This run uses the ASAP7 PDK with modified .lib files. The gates' delay, capacitance and power values were changed, so the results differ from those of the original ASAP7. The other PDK files (.lef, .gds, wire RC) are unchanged.

`config.mk`:
```
export PLATFORM = asap7
export DESIGN_NAME = cloneless_bus_arbiter
export DESIGN_NICKNAME = d
export VERILOG_FILES = /design/src/rtl/cloneless_bus_arbiter.sv
export SDC_FILE = /design/constraint.sdc
export NUM_CORES = 1
export LEC_CHECK = 0
export ABC_AREA = 1
export BC_NLDM_LIB_FILES = /design/modified/asap7sc7p5t_AO_RVT_FF_nldm_211120.lib /design/modified/asap7sc7p5t_INVBUF_RVT_FF_nldm_220122.lib /design/modified/asap7sc7p5t_OA_RVT_FF_nldm_211120.lib /design/modified/asap7sc7p5t_SIMPLE_RVT_FF_nldm_211120.lib /design/modified/asap7sc7p5t_SEQ_RVT_FF_nldm_220123.lib
export BUFFER_PORTS_ARGS = -buffer_cell BUFx2_ASAP7_75t_R
export CAP_MARGIN = 20
export CELL_PAD_IN_SITES_DETAIL_PLACEMENT = 0
export CELL_PAD_IN_SITES_GLOBAL_PLACEMENT = 1
export CORE_ASPECT_RATIO = 0.9
export CORE_MARGIN = 0.5
export CORE_UTILIZATION = 35
export CORNER = BC
export DETAILED_ROUTE_END_ITERATION = 12
export HOLD_SLACK_MARGIN = 5.0
export PLACE_DENSITY_LB_ADDON = 0.3
export REMOVE_ABC_BUFFERS = 1
export SLEW_MARGIN = 30
export SYNTH_ARGS = -nofsm -noshare
export SYNTH_HDL_FRONTEND = slang
export SYNTH_SLANG_ARGS = --single-unit
```
`constraint.sdc`:
```
# times in ps, capacitances in fF
create_clock -name clk -period 185 [get_ports clk]
set_clock_uncertainty 20 [all_clocks]
set_input_delay 9.25 -clock clk [delete_from_list [all_inputs] [get_ports clk]]
set_output_delay 9.25 -clock clk [all_outputs]
set_load 1 [all_outputs]
```
`src/rtl/cloneless_bus_arbiter.sv`:
```
`timescale 1ns/1ps
// -----------------------------------------------------------------------------
// cloneless_bus_arbiter
//
// Host-pad bus controller and round-robin arbiter for the Cloneless core's
// shared register bank (2^AW entries of DW bits).
//
// The pad-level strobes, address and data are synchronized into clk. Each
// rising strobe edge becomes one single-cycle bank access. The bank is shared
// between that host port and one internal core requester.
//
// Build option:
//   PAD_SYNC_EN  defined   : 2-flop synchronizer on every pad input.
//   PAD_SYNC_EN  undefined : single capture flop. Host latency is one cycle
//                            shorter and there is no metastability margin.
//
// Parameters:
//   AW  address width (bank depth 2^AW)
//   DW  data width
//
// Ports:
//   clk          single clock
//   rst          asynchronous active-high reset
//   read, write  host strobes from the pad (asynchronous to clk)
//   address      host address from the pad
//   data_in      host write data from the pad
//   data_out     registered result of the last host read
//   host_drop    one-cycle pulse when a host strobe edge is discarded
//   core_req     core access request, held until granted
//   core_we      core write enable (qualified by core_req)
//   core_addr    core address
//   core_wdata   core write data
//   core_gnt     combinational grant; the access executes at this clock edge
//   core_rdata   registered core read data
//   core_rvalid  one-cycle pulse the cycle after a granted core read
// -----------------------------------------------------------------------------
module cloneless_bus_arbiter #(
    parameter int unsigned AW = 3,
    parameter int unsigned DW = 4
) (
    input  logic          clk,
    input  logic          rst,
    input  logic          read,
    input  logic          write,
    input  logic [AW-1:0] address,
    input  logic [DW-1:0] data_in,
    output logic [DW-1:0] data_out,
    output logic          host_drop,
    input  logic          core_req,
    input  logic          core_we,
    input  logic [AW-1:0] core_addr,
    input  logic [DW-1:0] core_wdata,
    output logic          core_gnt,
    output logic [DW-1:0] core_rdata,
    output logic          core_rvalid
);

    localparam int unsigned Depth = 1 << AW;

`ifdef PAD_SYNC_EN
    localparam logic [1:0] SyncStages = 2'd2;
`else
    localparam logic [1:0] SyncStages = 2'd1;
`endif

    typedef enum logic {
        GntCore = 1'b0,
        GntHost = 1'b1
    } gnt_e;

    // -------------------------------------------------------------------------
    // Pad input conditioning
    // -------------------------------------------------------------------------
    // Address and data are synchronized bit-wise without coding; this is safe
    // only because the host keeps them stable from a cycle before the strobe
    // rises until it falls, so they are settled by the time the strobe edge
    // is seen.
    logic          rd_s;
    logic          wr_s;
    logic [AW-1:0] addr_s;
    logic [DW-1:0] data_s;

`ifdef PAD_SYNC_EN
    logic          rd_m;
    logic          wr_m;
    logic [AW-1:0] addr_m;
    logic [DW-1:0] data_m;

    always_ff @(posedge clk or posedge rst) begin
        if (rst) begin
            rd_m   <= 1'b0;
            wr_m   <= 1'b0;
            addr_m <= '0;
            data_m <= '0;
            rd_s   <= 1'b0;
            wr_s   <= 1'b0;
            addr_s <= '0;
            data_s <= '0;
        end else begin
            rd_m   <= read;
            wr_m   <= write;
            addr_m <= address;
            data_m <= data_in;
            rd_s   <= rd_m;
            wr_s   <= wr_m;
            addr_s <= addr_m;
            data_s <= data_m;
        end
    end
`else
    always_ff @(posedge clk or posedge rst) begin
        if (rst) begin
            rd_s   <= 1'b0;
            wr_s   <= 1'b0;
            addr_s <= '0;
            data_s <= '0;
        end else begin
            rd_s   <= read;
            wr_s   <= write;
            addr_s <= address;
            data_s <= data_in;
        end
    end
`endif

    // -------------------------------------------------------------------------
    // Edge detection
    // -------------------------------------------------------------------------
    // The synchronizer comes out of reset holding 0, so a strobe that is
    // still high at reset release would look like a fresh rising edge. The
    // fill counter marks when the synchronized strobes reflect the pads, and
    // each strobe is armed only after it has been seen low from then on.
    logic [1:0] fill_q;
    logic       sync_ok;
    logic       rd_d;
    logic       wr_d;
    logic       rd_armed;
    logic       wr_armed;
    logic       rd_edge;
    logic       wr_edge;
    logic       any_edge;

    assign sync_ok = (fill_q == SyncStages);

    always_ff @(posedge clk or posedge rst) begin
        if (rst) begin
            fill_q   <= 2'd0;
            rd_d     <= 1'b0;
            wr_d     <= 1'b0;
            rd_armed <= 1'b0;
            wr_armed <= 1'b0;
        end else begin
            if (!sync_ok) begin
                fill_q <= fill_q + 2'd1;
            end
            rd_d     <= rd_s;
            wr_d     <= wr_s;
            rd_armed <= rd_armed | (sync_ok & ~rd_s);
            wr_armed <= wr_armed | (sync_ok & ~wr_s);
        end
    end

    assign rd_edge  = rd_s & ~rd_d & rd_armed;
    assign wr_edge  = wr_s & ~wr_d & wr_armed;
    assign any_edge = rd_edge | wr_edge;

    // -------------------------------------------------------------------------
    // Host request capture
    // -------------------------------------------------------------------------
    logic          host_pend;
    logic          host_we;
    logic [AW-1:0] host_addr;
    logic [DW-1:0] host_wdata;
    logic          host_gnt;
    logic          core_gnt_w;
    gnt_e          last_gnt;

    always_ff @(posedge clk or posedge rst) begin
        if (rst) begin
            host_pend  <= 1'b0;
            host_we    <= 1'b0;
            host_addr  <= '0;
            host_wdata <= '0;
            host_drop  <= 1'b0;
        end else begin
            host_drop <= any_edge & host_pend;
            if (any_edge && !host_pend) begin
                host_pend  <= 1'b1;
                // A simultaneous read edge is ignored in favour of the write.
                host_we    <= wr_edge;
                host_addr  <= addr_s;
                host_wdata <= data_s;
            end else if (host_gnt) begin
                host_pend <= 1'b0;
            end
        end
    end

    // -------------------------------------------------------------------------
    // Round-robin arbitration
    // -------------------------------------------------------------------------
    // On a conflict the requester that did not win last time is served.
    // core_gnt is forced low during reset so every output reads 0 at once.
    assign host_gnt   = host_pend & (~core_req | (last_gnt == GntCore));
    assign core_gnt_w = core_req & ~rst & (~host_pend | (last_gnt == GntHost));
    assign core_gnt   = core_gnt_w;

    always_ff @(posedge clk or posedge rst) begin
        if (rst) begin
            last_gnt <= GntCore;
        end else if (host_gnt) begin
            last_gnt <= GntHost;
        end else if (core_gnt_w) begin
            last_gnt <= GntCore;
        end
    end

    // -------------------------------------------------------------------------
    // Register bank and read ports
    // -------------------------------------------------------------------------
    logic [DW-1:0] bank [Depth];
    logic          bank_we;
    logic [AW-1:0] bank_waddr;
    logic [DW-1:0] bank_wdata;

    // Grants are mutually exclusive, so at most one access happens per edge.
    always_comb begin
        bank_we    = 1'b0;
        bank_waddr = '0;
        bank_wdata = '0;
        if (host_gnt) begin
            bank_we    = host_we;
            bank_waddr = host_addr;
            bank_wdata = host_wdata;
        end else if (core_gnt_w) begin
            bank_we    = core_we;
            bank_waddr = core_addr;
            bank_wdata = core_wdata;
        end
    end

    always_ff @(posedge clk or posedge rst) begin
        if (rst) begin
            for (int i = 0; i < Depth; i++) begin
                bank[i] <= '0;
            end
        end else if (bank_we) begin
            bank[bank_waddr] <= bank_wdata;
        end
    end

    always_ff @(posedge clk or posedge rst) begin
        if (rst) begin
            data_out <= '0;
        end else if (host_gnt && !host_we) begin
            data_out <= bank[host_addr];
        end
    end

    always_ff @(posedge clk or posedge rst) begin
        if (rst) begin
            core_rdata  <= '0;
            core_rvalid <= 1'b0;
        end else begin
            core_rvalid <= core_gnt_w & ~core_we;
            if (core_gnt_w && !core_we) begin
                core_rdata <= bank[core_addr];
            end
        end
    end

endmodule

```
`asap7_excerpts/config.mk`:
```
# From asap7/config.mk (excerpt)
# A value set with ?= is a default, which the design's own settings replace.
export DONT_USE_CELLS          = *x1p*_ASAP7* *xp*_ASAP7*
export DONT_USE_CELLS          += SDF* ICG*
export MIN_ROUTING_LAYER       ?= M2
export MIN_CLK_ROUTING_LAYER   ?= M4
export MAX_ROUTING_LAYER       ?= M7
```
`asap7_excerpts/tech.lef`:
```
# From asap7/lef/asap7_tech_1x_201209.lef (excerpt)
LAYER M1
  TYPE ROUTING ;
  DIRECTION VERTICAL ;
  PITCH 0.036 ;
  WIDTH 0.018 ;
END M1
LAYER M2
  TYPE ROUTING ;
  DIRECTION HORIZONTAL ;
  WIDTH 0.018 ;
  PITCH 0.045 0.036 ;
END M2
LAYER M3
  TYPE ROUTING ;
  DIRECTION VERTICAL ;
  PITCH 0.036 ;
  WIDTH 0.018 ;
END M3
LAYER M4
  TYPE ROUTING ;
  DIRECTION HORIZONTAL ;
  PITCH 0.048 ;
  WIDTH 0.024 ;
END M4
LAYER M5
  TYPE ROUTING ;
  DIRECTION VERTICAL ;
  PITCH 0.048 ;
  WIDTH 0.024 ;
END M5
LAYER M6
  TYPE ROUTING ;
  DIRECTION HORIZONTAL ;
  PITCH 0.064 ;
  WIDTH 0.032 ;
END M6
LAYER M7
  TYPE ROUTING ;
  DIRECTION VERTICAL ;
  PITCH 0.064 ;
  WIDTH 0.032 ;
  TYPE ROUTING ;
  DIRECTION VERTICAL ;
END M7
# From asap7/lef/asap7sc7p5t_28_R_1x_220121a.lef (excerpt)
SITE asap7sc7p5t
  CLASS CORE ;
  SIZE 0.054 BY 0.270 ;
END asap7sc7p5t
```
`asap7_excerpts/setRC.tcl`:
```
# From asap7/setRC.tcl (excerpt)
# kohm/um and fF/um, for estimates until the routed wires are extracted.
set_layer_rc -layer M2 -resistance 4.62311E-02 -capacitance 1.84542E-01
set_layer_rc -layer M3 -resistance 3.63251E-02 -capacitance 1.53955E-01
set_layer_rc -layer M4 -resistance 2.03083E-02 -capacitance 1.89434E-01
set_layer_rc -layer M5 -resistance 1.93005E-02 -capacitance 1.71593E-01
set_layer_rc -layer M6 -resistance 1.18619E-02 -capacitance 1.76146E-01
set_layer_rc -layer M7 -resistance 1.25311E-02 -capacitance 1.47030E-01
set_wire_rc -signal -resistance 3.23151E-02 -capacitance 1.73323E-01
set_wire_rc -clock -resistance 5.13971E-02 -capacitance 1.44549E-01
```
`asap7_excerpts/modified/cells.lib`:
```
/* modified .lib (not the original values) */
/* An excerpt, not the whole library; the values are the modified ones that the flow read. It holds,
   for a selection of cell families, the type with the most total area after synthesis of the first
   run. It also covers part of the worst setup path after layout of the first run. Some of that
   path's arcs have their delay table, with only the index points near the path's slews and loads.
   Of an arc's conditions, only those that set its delay on the path are kept. Further tables are
   examples, with their first few index points only. Units and nominal conditions, the same in each
   file, are given once. Everything else is left out. */
/* /design/modified/asap7sc7p5t_AO_RVT_FF_nldm_211120.lib (modified) */
library (asap7sc7p5t_AO_RVT_FF_nldm_211120) {
  delay_model : table_lookup;
  capacitive_load_unit (1,ff);
  leakage_power_unit : "1pW";
  time_unit : "1ps";
  voltage_unit : "1V";
  nom_voltage : 0.77;
  lu_table_template (delay_template_7x7_x1) {
    variable_1 : input_net_transition;
    variable_2 : total_output_net_capacitance;
  }
  power_lut_template (power_template_7x7_x1) {
    variable_1 : input_transition_time;
    variable_2 : total_output_net_capacitance;
  }
  cell (AOI21x1_ASAP7_75t_R) {
    area : 0.11664;
    leakage_power () {
      value : 53.3231;
    }
    pin (Y) {
      direction : output;
      function : "(!A1 * !B) + (!A2 * !B)";
      max_capacitance : 23.04;
      timing () {
        related_pin : "A2";
        timing_sense : negative_unate;
        timing_type : combinational;
        cell_fall (delay_template_7x7_x1) {
          index_1 ("20, 40, 80");
          index_2 ("2.88, 5.76, 11.52, 23.04");
          values ( \
            "7.05319, 10.2116, 16.3027, 28.4683", \
            "8.51858, 12.0958, 18.3541, 30.6452", \
            "10.5704, 14.8446, 22.1422, 34.9746" \
          );
        }
      }
      timing () {
        related_pin : "B";
        timing_sense : negative_unate;
        timing_type : combinational;
        when : "(A1 * !A2)";
        cell_rise (delay_template_7x7_x1) {
          index_1 ("5, 10");
          index_2 ("0.36, 0.72");
          values ( \
            "3.48859, 4.01435", \
            "4.26652, 4.79363" \
          );
        }
      }
      internal_power () {
        related_pin : "B";
        when : "(!A1 * !A2)";
        rise_power (power_template_7x7_x1) {
          index_1 ("5, 10");
          index_2 ("0.36, 0.72, 1.44");
          values ( \
            "0.204624, 0.207637, 0.210768", \
            "0.20118, 0.202852, 0.2058" \
          );
        }
      }
    }
    pin (A1) {
      direction : input;
      capacitance : 0.892649;
    }
    pin (A2) {
      direction : input;
      capacitance : 0.784634;
    }
    pin (B) {
      direction : input;
      capacitance : 0.893966;
    }
  }
}
/* /design/modified/asap7sc7p5t_INVBUF_RVT_FF_nldm_220122.lib (modified) */
library (asap7sc7p5t_INVBUF_RVT_FF_nldm_211120) {
  lu_table_template (delay_template_7x7_x1) {
    variable_1 : input_net_transition;
    variable_2 : total_output_net_capacitance;
  }
  cell (BUFx2_ASAP7_75t_R) {
    area : 0.0729;
    leakage_power () {
      value : 49.5778;
    }
    pin (Y) {
      direction : output;
      function : "A";
      max_capacitance : 92.16;
      timing () {
        related_pin : "A";
        timing_sense : positive_unate;
        timing_type : combinational;
        cell_rise (delay_template_7x7_x1) {
          index_1 ("5, 10");
          index_2 ("1.44, 2.88");
          values ( \
            "7.6998, 9.08748", \
            "8.625, 10.0091" \
          );
        }
      }
    }
    pin (A) {
      direction : input;
      capacitance : 0.455863;
    }
  }
  cell (INVx1_ASAP7_75t_R) {
    area : 0.04374;
    leakage_power () {
      value : 20.5482;
    }
    pin (Y) {
      direction : output;
      function : "!A";
      max_capacitance : 46.08;
      timing () {
        related_pin : "A";
        timing_sense : negative_unate;
        timing_type : combinational;
        cell_rise (delay_template_7x7_x1) {
          index_1 ("10, 20");
          index_2 ("5.76, 11.52, 23.04");
          values ( \
            "15.1409, 26.4521, 49.0359", \
            "17.7584, 29.0338, 51.5649" \
          );
        }
      }
    }
    pin (A) {
      direction : input;
      capacitance : 0.656367;
    }
  }
  cell (INVx5_ASAP7_75t_R) {
    area : 0.10206;
    pin (Y) {
      direction : output;
      function : "!A";
      max_capacitance : 184.32;
      timing () {
        related_pin : "A";
        timing_sense : negative_unate;
        timing_type : combinational;
        cell_rise (delay_template_7x7_x1) {
          index_1 ("10, 20, 40");
          index_2 ("5.76, 11.52");
          values ( \
            "5.93487, 8.2953", \
            "7.78163, 10.7767", \
            "10.2888, 14.3496" \
          );
        }
      }
    }
    pin (A) {
      direction : input;
      capacitance : 3.09928;
    }
  }
}
/* /design/modified/asap7sc7p5t_OA_RVT_FF_nldm_211120.lib (modified) */
library (asap7sc7p5t_OA_RVT_FF_nldm_211120) {
  lu_table_template (delay_template_7x7_x1) {
    variable_1 : input_net_transition;
    variable_2 : total_output_net_capacitance;
  }
  cell (OA21x2_ASAP7_75t_R) {
    area : 0.10206;
    leakage_power () {
      value : 54.4608;
    }
    pin (Y) {
      direction : output;
      function : "(A1 * B) + (A2 * B)";
      max_capacitance : 92.16;
      timing () {
        related_pin : "A1";
        timing_sense : positive_unate;
        timing_type : combinational;
        cell_rise (delay_template_7x7_x1) {
          index_1 ("5, 10, 20");
          index_2 ("1.44, 2.88");
          values ( \
            "12.4663, 14.4833", \
            "13.6311, 15.6486", \
            "15.8645, 17.8612" \
          );
        }
      }
    }
    pin (A1) {
      direction : input;
      capacitance : 0.575072;
    }
    pin (A2) {
      direction : input;
      capacitance : 0.603096;
    }
    pin (B) {
      direction : input;
      capacitance : 0.591779;
    }
  }
}
/* /design/modified/asap7sc7p5t_SIMPLE_RVT_FF_nldm_211120.lib (modified) */
library (asap7sc7p5t_SIMPLE_RVT_FF_nldm_250407) {
  lu_table_template (delay_template_7x7) {
    variable_1 : input_net_transition;
    variable_2 : total_output_net_capacitance;
  }
  power_lut_template (power_template_7x7) {
    variable_1 : input_transition_time;
    variable_2 : total_output_net_capacitance;
  }
  cell (AND2x2_ASAP7_75t_R) {
    area : 0.08748;
    cell_leakage_power : 51.1781;
    leakage_power () {
      value : 51.1781;
    }
    pin (Y) {
      direction : output;
      function : "(A * B)";
      max_capacitance : 92.16;
      timing () {
        related_pin : "A";
        timing_sense : positive_unate;
        timing_type : combinational;
        cell_rise (delay_template_7x7) {
          index_1 ("5, 10, 20");
          index_2 ("1.44, 2.88, 5.76");
          values ( \
            "11.8744, 13.9077, 17.4151", \
            "12.667, 14.6983, 18.2011", \
            "14.0815, 16.1236, 19.6367" \
          );
        }
      }
    }
    pin (A) {
      direction : input;
      capacitance : 0.548561;
    }
    pin (B) {
      direction : input;
      capacitance : 0.559701;
    }
  }
  cell (NAND2x1_ASAP7_75t_R) {
    area : 0.08748;
    cell_leakage_power : 36.5114;
    leakage_power () {
      value : 36.5114;
    }
    pin (Y) {
      direction : output;
      function : "(!A) + (!B)";
      max_capacitance : 46.08;
      timing () {
        related_pin : "A";
        timing_sense : negative_unate;
        timing_type : combinational;
        cell_rise (delay_template_7x7) {
          index_1 ("5, 10, 20");
          index_2 ("0.72, 1.44");
          values ( \
            "5.35091, 6.73247", \
            "6.48185, 7.87166", \
            "8.48307, 10.1367" \
          );
        }
      }
      internal_power () {
        related_pin : "B";
        rise_power (power_template_7x7) {
          index_1 ("5, 10, 20");
          index_2 ("0.72, 1.44");
          values ( \
            "0.145036, 0.158571", \
            "0.132281, 0.144024", \
            "0.127772, 0.134797" \
          );
        }
      }
    }
    pin (A) {
      direction : input;
      capacitance : 0.755286;
    }
    pin (B) {
      direction : input;
      capacitance : 0.756385;
    }
  }
  cell (NOR2x1_ASAP7_75t_R) {
    area : 0.08748;
    cell_leakage_power : 27.5237;
    leakage_power () {
      value : 27.5237;
    }
    pin (Y) {
      direction : output;
      function : "(!A * !B)";
      max_capacitance : 46.08;
      timing () {
        related_pin : "B";
        timing_sense : negative_unate;
        timing_type : combinational;
        cell_rise (delay_template_7x7) {
          index_1 ("5, 10, 20, 40");
          index_2 ("5.76, 11.52, 23.04");
          values ( \
            "13.4041, 23.7198, 44.3154", \
            "14.4915, 24.826, 45.4345", \
            "16.7033, 27.0582, 47.6896", \
            "21.0631, 31.5811, 52.1748" \
          );
        }
      }
    }
    pin (A) {
      direction : input;
      capacitance : 0.860658;
    }
    pin (B) {
      direction : input;
      capacitance : 0.87231;
    }
  }
  cell (TIEHIx1_ASAP7_75t_R) {
    area : 0.04374;
    cell_leakage_power : 0.371884;
    leakage_power () {
      value : 0.371884;
    }
    pin (H) {
      direction : output;
      function : "1";
    }
  }
}
/* /design/modified/asap7sc7p5t_SEQ_RVT_FF_nldm_220123.lib (modified) */
library (asap7sc7p5t_SEQ_RVT_FF_nldm_220123) {
  lu_table_template (delay_template_7x7) {
    variable_1 : input_net_transition;
    variable_2 : total_output_net_capacitance;
  }
  power_lut_template (passive_power_template_7x1) {
    variable_1 : input_transition_time;
  }
  cell (DFFASRHQNx1_ASAP7_75t_R) {
    area : 0.37908;
    leakage_power () {
      value : 110.589;
    }
    pin (QN) {
      direction : output;
      function : "IQN";
      max_capacitance : 46.08;
      timing () {
        related_pin : "CLK";
        timing_sense : non_unate;
        timing_type : rising_edge;
        cell_fall (delay_template_7x7) {
          index_1 ("10, 20, 40");
          index_2 ("0.72, 1.44");
          values ( \
            "30.8242, 34.0021", \
            "33.094, 36.2669", \
            "36.4556, 39.6258" \
          );
        }
      }
    }
    pin (CLK) {
      direction : input;
      capacitance : 0.508184;
      internal_power () {
        when : "(!D * !RESETN * !SETN * !QN)";
        rise_power (passive_power_template_7x1) {
          index_1 ("5, 10, 20");
          values ( \
            "0.331155, 0.326363, 0.321722" \
          );
        }
      }
    }
    pin (D) {
      direction : input;
      capacitance : 0.629663;
    }
    pin (RESETN) {
      direction : input;
      capacitance : 0.810938;
    }
    pin (SETN) {
      direction : input;
      capacitance : 1.1761;
    }
    ff (IQN,IQNN) {
      clear : "!SETN";
      clocked_on : "CLK";
      next_state : "!D";
      preset : "!RESETN";
    }
  }
}
```
Results with the modified .lib:
# After elaboration in Yosys (flattened, before gate mapping)
# Index checks and enable logic that the tools add are counted.
# W data, S select, Z words.
# op_classes
n_addsub,1
multipliers,0
div_mod_pow,0
magnitude_cmp,4
n_eq_ne,1
shifts,0
n_mux,19
bitwise,28
n_reduce_logical,9
# ops
operator,count
$bwmux W32,1
$mux W4,7
$bmux W4 S3,2
$demux W4 S3,1
$ge A4 B4 Y1 const B,3
$not A3 Y4,3
$and A1 B1 Y1,11
$not A1 Y1,9
$mux W1,6
$mux W3,2
$or A1 B1 Y1,5
$logic_and A1 B1 Y1,4
$lt A4 B1 Y1 const B,1
$reduce_bool A2 Y1,2
$logic_not A1 Y1,3
$add A2 B1 Y2 const B,1
$eq A2 B1 Y1 const B,1
# word_totals
ff_bits,67
latchBits,0
ram_bits,0
romBits,0
output_inout_bits,11
memories,0

# Logic depth before layout (Yosys ltp)
# Gate-level depths: netlist of the first run.
# logic_depth
ltp_word,11
mapped_depth,9

# Worst setup path before layout of the first run
# OpenSTA, ideal clock, no wires.
# synth_path
kind,in2reg
from,input rst
to,register bank[0] in the netlist's numbering
setup_ps,11.8
t_arrival_ps,111.3
required_ps,153.2
path_slack_ps,41.9
stages,8
cell_sequence,INVx3 > NAND2x1 > NOR2x1 > AOI21x1 > NOR2x2 > BUFx6f > AOI21x1 > AOI21x1
# synth_between
elab_chain_len,11
# synth_lines
item,line,source
from (decl),42,"input logic rst,"
$not A1 Y1 (*),205,assign core_gnt_w = core_req & ~rst & (~host_pend | (last_gnt == GntHost));
$and A1 B1 Y1 (*) (2 in a row),205,
$mux W3,235,end else if (core_gnt_w) begin
$mux W3,231,if (host_gnt) begin
$not A3 Y4 (implied by the code),248,bank[bank_waddr] <= bank_wdata;
$ge A4 B4 Y1 (implied by the code) / $lt A4 B1 Y1 (equally long branches),248,
$logic_and A1 B1 Y1 (implied by the code),248,
$mux W4 (implied by the code),248,
$demux W4 S3,248,
$bwmux W32,248,
"to (signal, indexed assignment)",248,
to (decl),221,logic [DW-1:0] bank [Depth];
# Every way passes the cells marked *; elsewhere a longest branch is shown, timed or not.
# A chain may end at the register's enable or synchronous reset.

# Worst setup path after layout of the first run
# layout_path
from,register last_gnt
to,register bank[29] in the netlist's numbering
# layout_between
elab_chain_len,10
# layout_lines
item,line,source
from (decl),176,gnt_e last_gnt;
from (signal assigned),210,last_gnt <= GntCore;
from (signal assigned),212,last_gnt <= GntHost;
from (signal assigned),214,last_gnt <= GntCore;
$or A1 B1 Y1 / $not A1 Y1 (equally long branches),"205, 204",
$and A1 B1 Y1 / $or A1 B1 Y1 (equally long branches),"205, 204",
$mux W3 / $and A1 B1 Y1 (equally long branches),"235, 204",
$mux W3,231,
$not A3 Y4 (implied by the code),248,
$ge A4 B4 Y1 (implied by the code) / $lt A4 B1 Y1 (equally long branches),248,
$logic_and A1 B1 Y1 (implied by the code),248,
$mux W4 (implied by the code),248,
$demux W4 S3,248,
$bwmux W32,248,
# Several ways; a longest one is shown, not always the timed one.

# The excerpt's cells in the synthesized netlist of the first run
# synth_cell_usage
cell_type,count,area_um2
DFFASRHQNx1,67,25.398
AOI21x1,113,13.180
NAND2x1,46,4.024
NOR2x1,45,3.937
INVx1,65,2.843
BUFx2,10,0.729
OA21x2,4,0.408
AND2x2,4,0.350
INVx5,1,0.102
TIEHIx1,1,0.044
types not in the excerpt (11),75,7.917
total,431,58.932

# Worst setup path after layout of the first run, arc by arc
# Loads are pin plus wire capacitance. Wire resistance can move a delay away from a plain table lookup.
# layout_path_start
kind,reg2reg
launch_clock_arrival_ps,27.0
# layout_path_arcs
cell_type,pins,edge_in_out,input_wire_delay_ps,input_slew_ps,fanout,load_fF,cell_delay_ps,t_out_ps
DFFASRHQNx1,CLK to QN,rise to fall,0.0,11.0,1,0.67,30.8,57.8
INVx1,A to Y,fall to rise,0.0,11.1,11,8.17,19.8,77.6
AOI21x1,A2 to Y,rise to fall,0.4,39.4,9,9.54,15.6,93.6
INVx5,A to Y,fall to rise,0.8,27.4,9,8.64,10.1,104.4
AOI21x1,A1 to Y,rise to fall,0.9,14.1,4,4.07,8.1,113.4
NOR2x1,B to Y,fall to rise,0.6,13.0,8,9.13,20.7,134.8
AOI21x1,A1 to Y,rise to fall,0.6,40.8,1,1.25,7.4,142.8
AOI21x1,B to Y,fall to rise,0.1,8.9,1,0.62,4.5,147.4
BUFx2,A to Y,rise to rise,0.1,5.9,1,0.95,7.4,154.8
# layout_capture
t_arrival_ps,154.9
required_ps,181.0
path_slack_ps,26.1

Results with the modified .lib:
==> flow_summary.toml, run 1 <==
[outcome]
result_of_the_run = "finished, final reports clean"

[worst_setup_path]
cpMostUsedCell = "AOI21x1"
crit_path_max_incr_delay_ps = 31
cp.required_ps = 181
critical_path.reg2reg.startpoint = "last_gnt"
critical_path_arrival_ps = 155
path_class = "flip-flop to flip-flop"
crit_slowest_cell = "DFFASRHQNx1"
cp_cell_sequence = "INVx1, AOI21x1, INVx5, AOI21x1, NOR2x1, AOI21x1, AOI21x1, BUFx2"
crit_path_max_fanout = 11
cp-start-kind = "flip-flop"
startpoint = "last_gnt"
critPathCaptureType = "flip-flop"

[sta]
timing.max_slew.rel_slack = 0.799
finalCritPeriodShare = 0.859
final_report_hold_violation_count = 0
min_period_ps = 159
max_freq_ghz = 6.29
grt_setup_unrepaired = "no"
timing.final.setup_violations = 0
final.setup.tns_ps = 0
final-max-slew-violation-count = 0
measured_slew_at_the_worst_slew_check_pin_ps = 64.2

[pwr]
netSwitchingFraction = 0.479
design_power_total_w = 0.00264
pwr-share-comb = 0.518
clkPwrFrac = 0.126
irDropWorstVdd_mv = 8.21
power_report.internal_total_w = 0.00138
power-per-cell-area_nw_per_um2 = 34200
power_frac_seq = 0.356
power.leakage_nw = 19.6
net_switching_component_of_the_power_w = 0.00127

[placement]
place_congestion = 0.596
dp_hpwl_um = 908
io_buffers = 30

[routing]
detail-route-antenna-nets = 0
detail_route.wirelength_um = 1430
drc = 0
first_pass_iters = 4
vias_per_cell = 6.14
detail_route.wl_per_cell_um = 1.88
drt_first_iter_violations = 51
num_vias = 4666

[yosys]
synth-seq-cells = 67
asyncSetResetFlopFracSynth = 1.00
yosys_warnings = 1
synth_largest_type_area_fraction = 0.431
syn_inst = 431
post_synth_main_area_contributors = "DFFASRHQNx1 43%, AOI21x1 22%, NAND2x1 6.8%"
synth_area_per_cell_um2 = 0.137
synth.yosys.seq_area_share = 0.431
post_synth_top_flop = "DFFASRHQNx1"
ys_types = 21
syn-cell-area_um2 = 58.9
synth_area_leader_cell = "DFFASRHQNx1"

[final_layout]
area_delta_synth_final_pct = 31.3
final_core_util = 0.468
share_of_layout_cells_above_drive_strength_1 = 0.315
design.final.nets = 685
insertedDiodeCount = 0

[cts]
clock_transition_at_the_register_clock_pins_on_the_worst_setup_and_hold_paths_after_cts_ps = 13
htree_levels = 3
cts_root_buffer = "BUFx4"
cts_setup_buffers = 0
cts_tree = "built"
clock_sinks = 67
max-clock-path-buffers = 2
clk_latency_ps = 28
tritoncts.num_buffers = 9

[floorplanning]
core.rowCount = 45
die_x_um = 14.7
io-pin-count = 31
die_height_um = 13.3
design.die.area_um2 = 195
floorplan.core_area_um2 = 165
initial_utilization = 0.356

[global_route]
grt_use_total = 0.0936
grt_first_pass_wirelength_um = 2240
grt_max_degree = 68
first_global_vias = 4369
grt_overflow = 0

[worst_hold_path]
hold_class = "flip-flop to flip-flop"
hold_path.startpoint = "data_s[1]"

[job]
cap_violations = 0
==> timing repair <==
action / in CTS / in global routing
resized for setup: 0 / 0
hold endpoints to repair: 119 / 40
hold buffers: 126 / 14
==> worst max-delay path, delay by kind of cell, from the launching register on <==
family | cells | cell delay, ps
buffers and inverters | 3 | 37
AO/OA/AOI/OAI | 4 | 36
flip-flops | 1 | 31
AND/OR/NAND/NOR | 1 | 21
==> routing by layer <==
metal | wire [µm] | GRT usage | part of all wire
M4 | 82 | 0.0216 | 0.057
M6 | 0 | 0 | 0
M5 | 35 | 0.0241 | 0.025
M7 | 0 | 0 | 0
M2 | 563 | 0.216 | 0.39
M3 | 745 | 0.193 | 0.52
==> stage by stage <==
| stage | hold WS (ps) | std cells | instance area [µm²] | worst slack [ps] |
|---|---|---|---|---|
| after floorplan | -18.8 | 477 | 60.0 | 22.2 |
| after global placement | -12.3 | 603 | 65.3 | 37.5 |
| after detailed placement | -12.2 | 603 | 65.3 | 35.5 |
| after CTS | -3.39 | 745 | 76.1 | 28.3 |
| after global routing | 5.57 | 760 | 77.4 | 18.5 |
| final | 4.67 | 760 | 77.4 | 26.1 |
==> synth_stat cells, drive strengths merged, types with 2 or more instances <==
cell type / n
AND2: 4
AO21: 44
AOI21: 113
AOI211: 8
BUF: 20
DFFASRHQN: 67
INV: 70
NAND2: 47
NAND3: 2
NOR2: 49
OA21: 4
OAI21: 2
==> flip-flops by register name (all words and copies together), names as in the netlist, 2 cells and up <==
signal      cells
core_rdata      4
host_wdata      4
data_s          4
host_addr       3
bank           32
fill_q          2
data_out        4
addr_s          3
==> cells by family (layout without fill, tap and decap cells) <==
logic type,Yosys count,in the layout,share of synthesized area
compound gates,171,171,0.324
flops,67,67,0.431
other cells,1,67,0.000742
simple gates,102,102,0.159
buf+inv,90,263,0.0858
==> cells in the final DEF, fill, tap and decap left out, types with 6 or more instances in the layout <==
cell / instances
NOR2x1: 45
AO21x1: 44
AOI21x1: 113
DFFASRHQNx1: 67
TIEHIx1: 67
AOI211x1: 8
BUFx3: 6
INVx1: 65
BUFx4: 9
BUFx2: 170
NAND2x1: 46
INVx4: 6
==> power by group through the flow <==
stage	logic, W	registers, W	clock network [W]
after CTS	0.00136	0.000943	0.000338
final	0.00137	0.000940	0.000334
after detailed placement	0.00122	0.000954	0
after global placement	0.00121	0.000952	0
after global routing	0.00147	0.000953	0.000359
after floorplan	0.000944	0.000979	0
==> final timing paths <==
path / endpoint / slack (ps) / cells after the start
min reg2reg: host_wdata[1] / 5 / 1
min in group asynchronous: host_drop / 10 / 8
max: bank[29] / 26 / 8
max in group asynchronous: bank[9] / 92 / 9
min: host_wdata[1] / 5 / 1
max reg2reg: bank[29] / 26 / 8
==> final cells by class <==
class / count / area [µm²]
Clock inverter: 7 / 0.642
Sequential cell: 67 / 25.4
Inverter: 70 / 3.22
Clock buffer: 9 / 0.919
Fill cell: 867 / 87.9
Tap cell: 90 / 2.62
Timing Repair Buffer: 177 / 13.2
Multi-Input combinational cell: 273 / 28.4
Tie cell: 67 / 2.93
Power figures use the tool's default switching activity.
==> inputs of run 2 (changes only) <==
Settings changed: CORE_ASPECT_RATIO 0.9 to 0.6, CTS_CLUSTER_SIZE set to 12.
Results with the modified .lib:
==> flow_summary.toml, run 2 (synthesis gave the netlist of run 1 again) <==
[cts]
max-clock-path-buffers = 2
clock_transition_at_the_register_clock_pins_on_the_worst_setup_and_hold_paths_after_cts_ps = 12
clk_latency_ps = 28
tritoncts.num_buffers = 9
cts_resized = 0
htree_levels = 3
clock_sinks = 67
cts_tree = "built"
cts_root_buffer = "BUFx4"

[pwr]
irDropWorstVdd_mv = 10.8
power.leakage_nw = 19.4
design_power_total_w = 0.00268
power-per-cell-area_nw_per_um2 = 35100

[floorplanning]
initial_utilization = 0.354
die_height_um = 11.1
die_x_um = 17.8
design.die.area_um2 = 196
core.rowCount = 37
floorplan.core_area_um2 = 167
io-pin-count = 31

[sta]
min_period_ps = 158
grt_setup_unrepaired = "no"
timing.final.setup_violations = 0
finalCritPeriodShare = 0.857
final_report_hold_violation_count = 0
final-max-slew-violation-count = 0
measured_slew_at_the_worst_slew_check_pin_ps = 104
final.setup.tns_ps = 0
max_freq_ghz = 6.31
finalHoldWorstSlack_ps = 5.33
timing.max_slew.rel_slack = 0.675

[worst_setup_path]
crit_slowest_cell = "DFFASRHQNx1"
critical_path_arrival_ps = 156
worst_path_top_cell_family_by_delay = "buffers and inverters"
worstPathBufferInverterCount = 3
crit_path_max_incr_delay_ps = 31
cpMostUsedCell = "AOI21x1"
path_class = "flip-flop to flip-flop"
crit_path_max_fanout = 16
cp-start-kind = "flip-flop"
critPathCaptureType = "flip-flop"
cp_cell_sequence = "INVx1, AOI21x1, INVx5, AOI21x1, NOR2x2, AOI21x1, AOI21x1, BUFx2"
cp.required_ps = 183

[global_route]
grt_use_total = 0.0901
grt_overflow = 0
grt_max_degree = 68
first_global_vias = 4185
grt_first_pass_wirelength_um = 2190

[routing]
drt_first_iter_violations = 82
detail-route-antenna-nets = 0
detail_route.wirelength_um = 1410
drc = 0
num_vias = 4741
first_pass_iters = 3
vias_per_cell = 6.45
detail_route.wl_per_cell_um = 1.92

[placement]
place_congestion = 0.569
io_buffers = 30
dp_hpwl_um = 932

[final_layout]
share_of_layout_cells_above_drive_strength_1 = 0.306
most_frequent_standard_cell_in_the_layout_excluding_fill_and_tap_cells = "BUFx2"
number_of_flip_flops_under_the_largest_register_name = 32
top_register = "bank"
final_core_util = 0.458
design.final.nets = 676
commonest_cells_after_routing_fill_and_taps_aside = "161 x BUFx2, 113 x AOI21x1, 67 x DFFASRHQNx1, 67 x TIEHIx1, 65 x INVx1"
insertedDiodeCount = 0
area_delta_synth_final_pct = 29.6

[worst_hold_path]
hold_class = "flip-flop to flip-flop"

[job]
cap_violations = 0

[outcome]
result_of_the_run = "finished, final reports clean"
-- run 2: layer usage --
layer | global-route usage | wire [µm] | vias to the layer above
M7 | 0 | 0 | -
M6 | 0 | 0 | 0
M5 | 0.0151 | 20 | 0
M4 | 0.0275 | 136 | 37
M3 | 0.165 | 649 | 257
M2 | 0.234 | 602 | 2678
M1 | - | - | 1769
-- run 2: worst reg2reg max path, delay by kind of cell (launching register included) --
family	cells	stage delay, ps
simple gates	1	21
flops	1	31
compound gates	4	40
buf+inv	3	38
-- run 2: what timing repair did --
item / CTS / global route
endpoints found under the hold margin: 119 / 6
setup buffers: 0 / 0
hold buffers: 123 / 8
-- run 2: worst paths after layout --
| kind | from | to | slack [ps] | cells after the start |
|---|---|---|---|---|
| min in group asynchronous | rst | host_pend | 6 | 6 |
| worst min register to register | data_s[1] | host_wdata[1] | 5 | 1 |
| worst max register to register | last_gnt | bank[19] | 27 | 8 |
| worst max-delay path | last_gnt | bank[19] | 27 | 8 |
| worst min-delay path | data_s[1] | host_wdata[1] | 5 | 1 |
| max in group asynchronous | rst | core_rdata[0] | 111 | 6 |
-- run 2: metrics by stage --
stage | cells | worst slack (ps) | cell area (µm²)
CTS | 727 | 27.8 | 75.8
global route | 735 | 20.2 | 76.4
floorplan | 477 | 22.2 | 60.0
detailed placement | 588 | 34.7 | 64.9
global placement | 588 | 35.5 | 64.9
finish | 735 | 26.5 | 76.4
-- run 2: where the power goes --
group / total [W] / internal (W) / switching (W)
Combinational: 0.00137 / 0.000448 / 0.000923
Sequential: 0.000937 / 0.000822 / 0.000115
Clock: 0.000376 / 0.000160 / 0.000216
-- run 2: layout make-up --
type / count / area, µm²
Tap cell: 74 / 2.16
Multi-Input combinational cell: 273 / 28.4
Inverter: 70 / 3.22
Clock buffer: 12 / 1.53
Tie cell: 67 / 2.93
Timing Repair Buffer: 168 / 12.3
Fill cell: 863 / 90.3
Sequential cell: 67 / 25.4
Clock inverter: 4 / 0.365
==> inputs of run 3 (changes only) <==
Settings changed: CELL_PAD_IN_SITES_DETAIL_PLACEMENT 0 to not set, CELL_PAD_IN_SITES_GLOBAL_PLACEMENT 1 to not set.
Results with the modified .lib:
==> flow_summary.toml, run 3 (synthesis gave the netlist of run 1 again) <==
[outcome]
result_of_the_run = "finished, final reports clean"

[global_route]
m4_usage = 0.0334
global_route.usage.m2 = 0.246
busiest_layer = "M2"
grt_use_total = 0.0929
grt_first_pass_wirelength_um = 2250
grt_max_degree = 68
use_m3 = 0.161
first_global_vias = 4334
grt_overflow = 0

[worst_hold_path]
hold_class = "flip-flop to flip-flop"
worst_hold_path.endpoint = "host_wdata[3]"
hold_path.startpoint = "data_s[3]"
worstHoldPathCells = 1

[cts]
clk_latency_ps = 27
htree_levels = 3
tritoncts.num_buffers = 9
cts_setup_buffers = 0
max-clock-path-buffers = 2
cts_root_buffer = "BUFx4"
clock_transition_at_the_register_clock_pins_on_the_worst_setup_and_hold_paths_after_cts_ps = 10
clock_sinks = 67
cts_tree = "built"

[final_layout]
insertedDiodeCount = 0
area_delta_synth_final_pct = 28.3
final_core_util = 0.454
share_of_layout_cells_above_drive_strength_1 = 0.300
commonest_cells_after_routing_fill_and_taps_aside = "158 x BUFx2, 113 x AOI21x1, 67 x DFFASRHQNx1, 67 x TIEHIx1, 65 x INVx1"
top_register = "bank"
design.final.nets = 672
number_of_flip_flops_under_the_largest_register_name = 32
most_frequent_standard_cell_in_the_layout_excluding_fill_and_tap_cells = "BUFx2"

[worst_setup_path]
path_class = "flip-flop to flip-flop"
cpMostUsedCell = "AOI21x1"
setup.reg_to_reg.worst_slack_ps = 23
cp_cell_sequence = "INVx1, AOI21x1, INVx5, AOI21x1, NAND2x1, NOR2x1, BUFx2, AOI21x1, BUFx2"
critPathCaptureType = "flip-flop"
critical_path.reg2reg.startpoint = "last_gnt"
r2r.worst_path.cells = 9
cp.required_ps = 181
crit_path_max_fanout = 11
cp-start-kind = "flip-flop"
critical_path_arrival_ps = 158
crit_slowest_cell = "DFFASRHQNx1"
crit_path_max_incr_delay_ps = 31
worst_r2r_endpoint = "bank[17]"

[sta]
final.setup.tns_ps = 0
timing.max_slew.rel_slack = 0.583
final-max-slew-violation-count = 0
finalCritPeriodShare = 0.873
min_period_ps = 162
timing.final.setup_violations = 0
finalHoldWorstSlack_ps = 5.01
final_report_hold_violation_count = 0
measured_slew_at_the_worst_slew_check_pin_ps = 133
grt_setup_unrepaired = "no"
max_freq_ghz = 6.19

[routing]
detail_route.wirelength_um = 1450
detail-route-antenna-nets = 0
detail_route.wl_per_cell_um = 1.98
drc = 0
vias_per_cell = 6.56
first_pass_iters = 4
drt_first_iter_violations = 95
num_vias = 4790

[pwr]
netSwitchingFraction = 0.484
power-per-cell-area_nw_per_um2 = 34900
net_switching_component_of_the_power_w = 0.00128
irDropWorstVdd_mv = 9.84
pwr-share-comb = 0.527
clkPwrFrac = 0.117
power_report.internal_total_w = 0.00136
power_frac_seq = 0.356
power.leakage_nw = 19.1

[floorplanning]
design.die.area_um2 = 196
io-pin-count = 31
core.rowCount = 37
initial_utilization = 0.354
floorplan.core_area_um2 = 167
die_x_um = 17.8
die_height_um = 11.1

[placement]
io_buffers = 30
dp_hpwl_um = 969
place_congestion = 0.577

[job]
cap_violations = 0
==> run 3: cell count changes in the layout (fill, tap and decap cells not counted) <==
cell,previous run,this run
BUFx6f,2,1
BUFx16f,1,0
INVx4,4,3
BUFx2,161,158
INVx5,2,1
BUFx3,7,6
INVx2,2,5
==> run 3: area by class of cell <==
class	count	area, µm²
sequential	67	25.4
tie	67	2.93
tap	74	2.16
multi-input combinational	273	28.4
inverter	70	3.22
clock buffer	10	1.06
fill	808	91.1
timing repair buffer	164	12.0
clock inverter	5	0.350
==> run 3: worst max path at each step <==
stage                            start  slack (ps)       endpoint
final                         last_gnt          23       bank[17]
after floorplan           host_addr[0]          22        bank[0]
after global placement        last_gnt          37        bank[5]
after detailed placement      last_gnt          34        bank[5]
after CTS                    host_pend          24  core_rdata[0]
after global routing          last_gnt          18       bank[17]
==> run 3: worst max-delay path: cells and delay by family, from the launching register on <==
kind	cells	cell delay (ps)
DFF	1	31
AOI/OAI and AO/OA	3	26
buffers and inverters	4	49
and+or+nand+nor	2	22
==> run 3: what timing repair did <==
item,4_1_cts,5_1_grt
resized for setup,0,0
hold buffers,121,7
hold endpoints to repair,121,20
==> run 3: through the flow <==
| stage | setup WS, ps | instance area, µm² | power (W) | cells |
|---|---|---|---|---|
| 3_5_place_dp | 34.1 | 64.9 | 0.00221 | 587 |
| 6_report | 23.4 | 75.6 | 0.00263 | 730 |
| 2_1_floorplan | 22.2 | 60.0 | 0.00192 | 477 |
| 5_1_grt | 17.9 | 75.6 | 0.00274 | 730 |
| 4_1_cts | 24.4 | 75.1 | 0.00262 | 723 |
| 3_3_place_gp | 37.1 | 64.9 | 0.00220 | 587 |
==> run 3: per-layer routing <==
metal / part of all wire / routed length, µm
M2: 0.41 / 589
M3: 0.43 / 629
M5: 0.017 / 24
M7: 0 / 0
M6: 0 / 0
M4: 0.14 / 203
==> run 3: power by group through the flow <==
| stage | sequential, W | combinational [W] | clock (W) |
|---|---|---|---|
| final | 0.000938 | 0.00139 | 0.000310 |
| after floorplan | 0.000979 | 0.000944 | 0 |
| after global routing | 0.000950 | 0.00147 | 0.000327 |
| after global placement | 0.000945 | 0.00125 | 0 |
| after CTS | 0.000937 | 0.00137 | 0.000313 |
| after detailed placement | 0.000946 | 0.00126 | 0 |
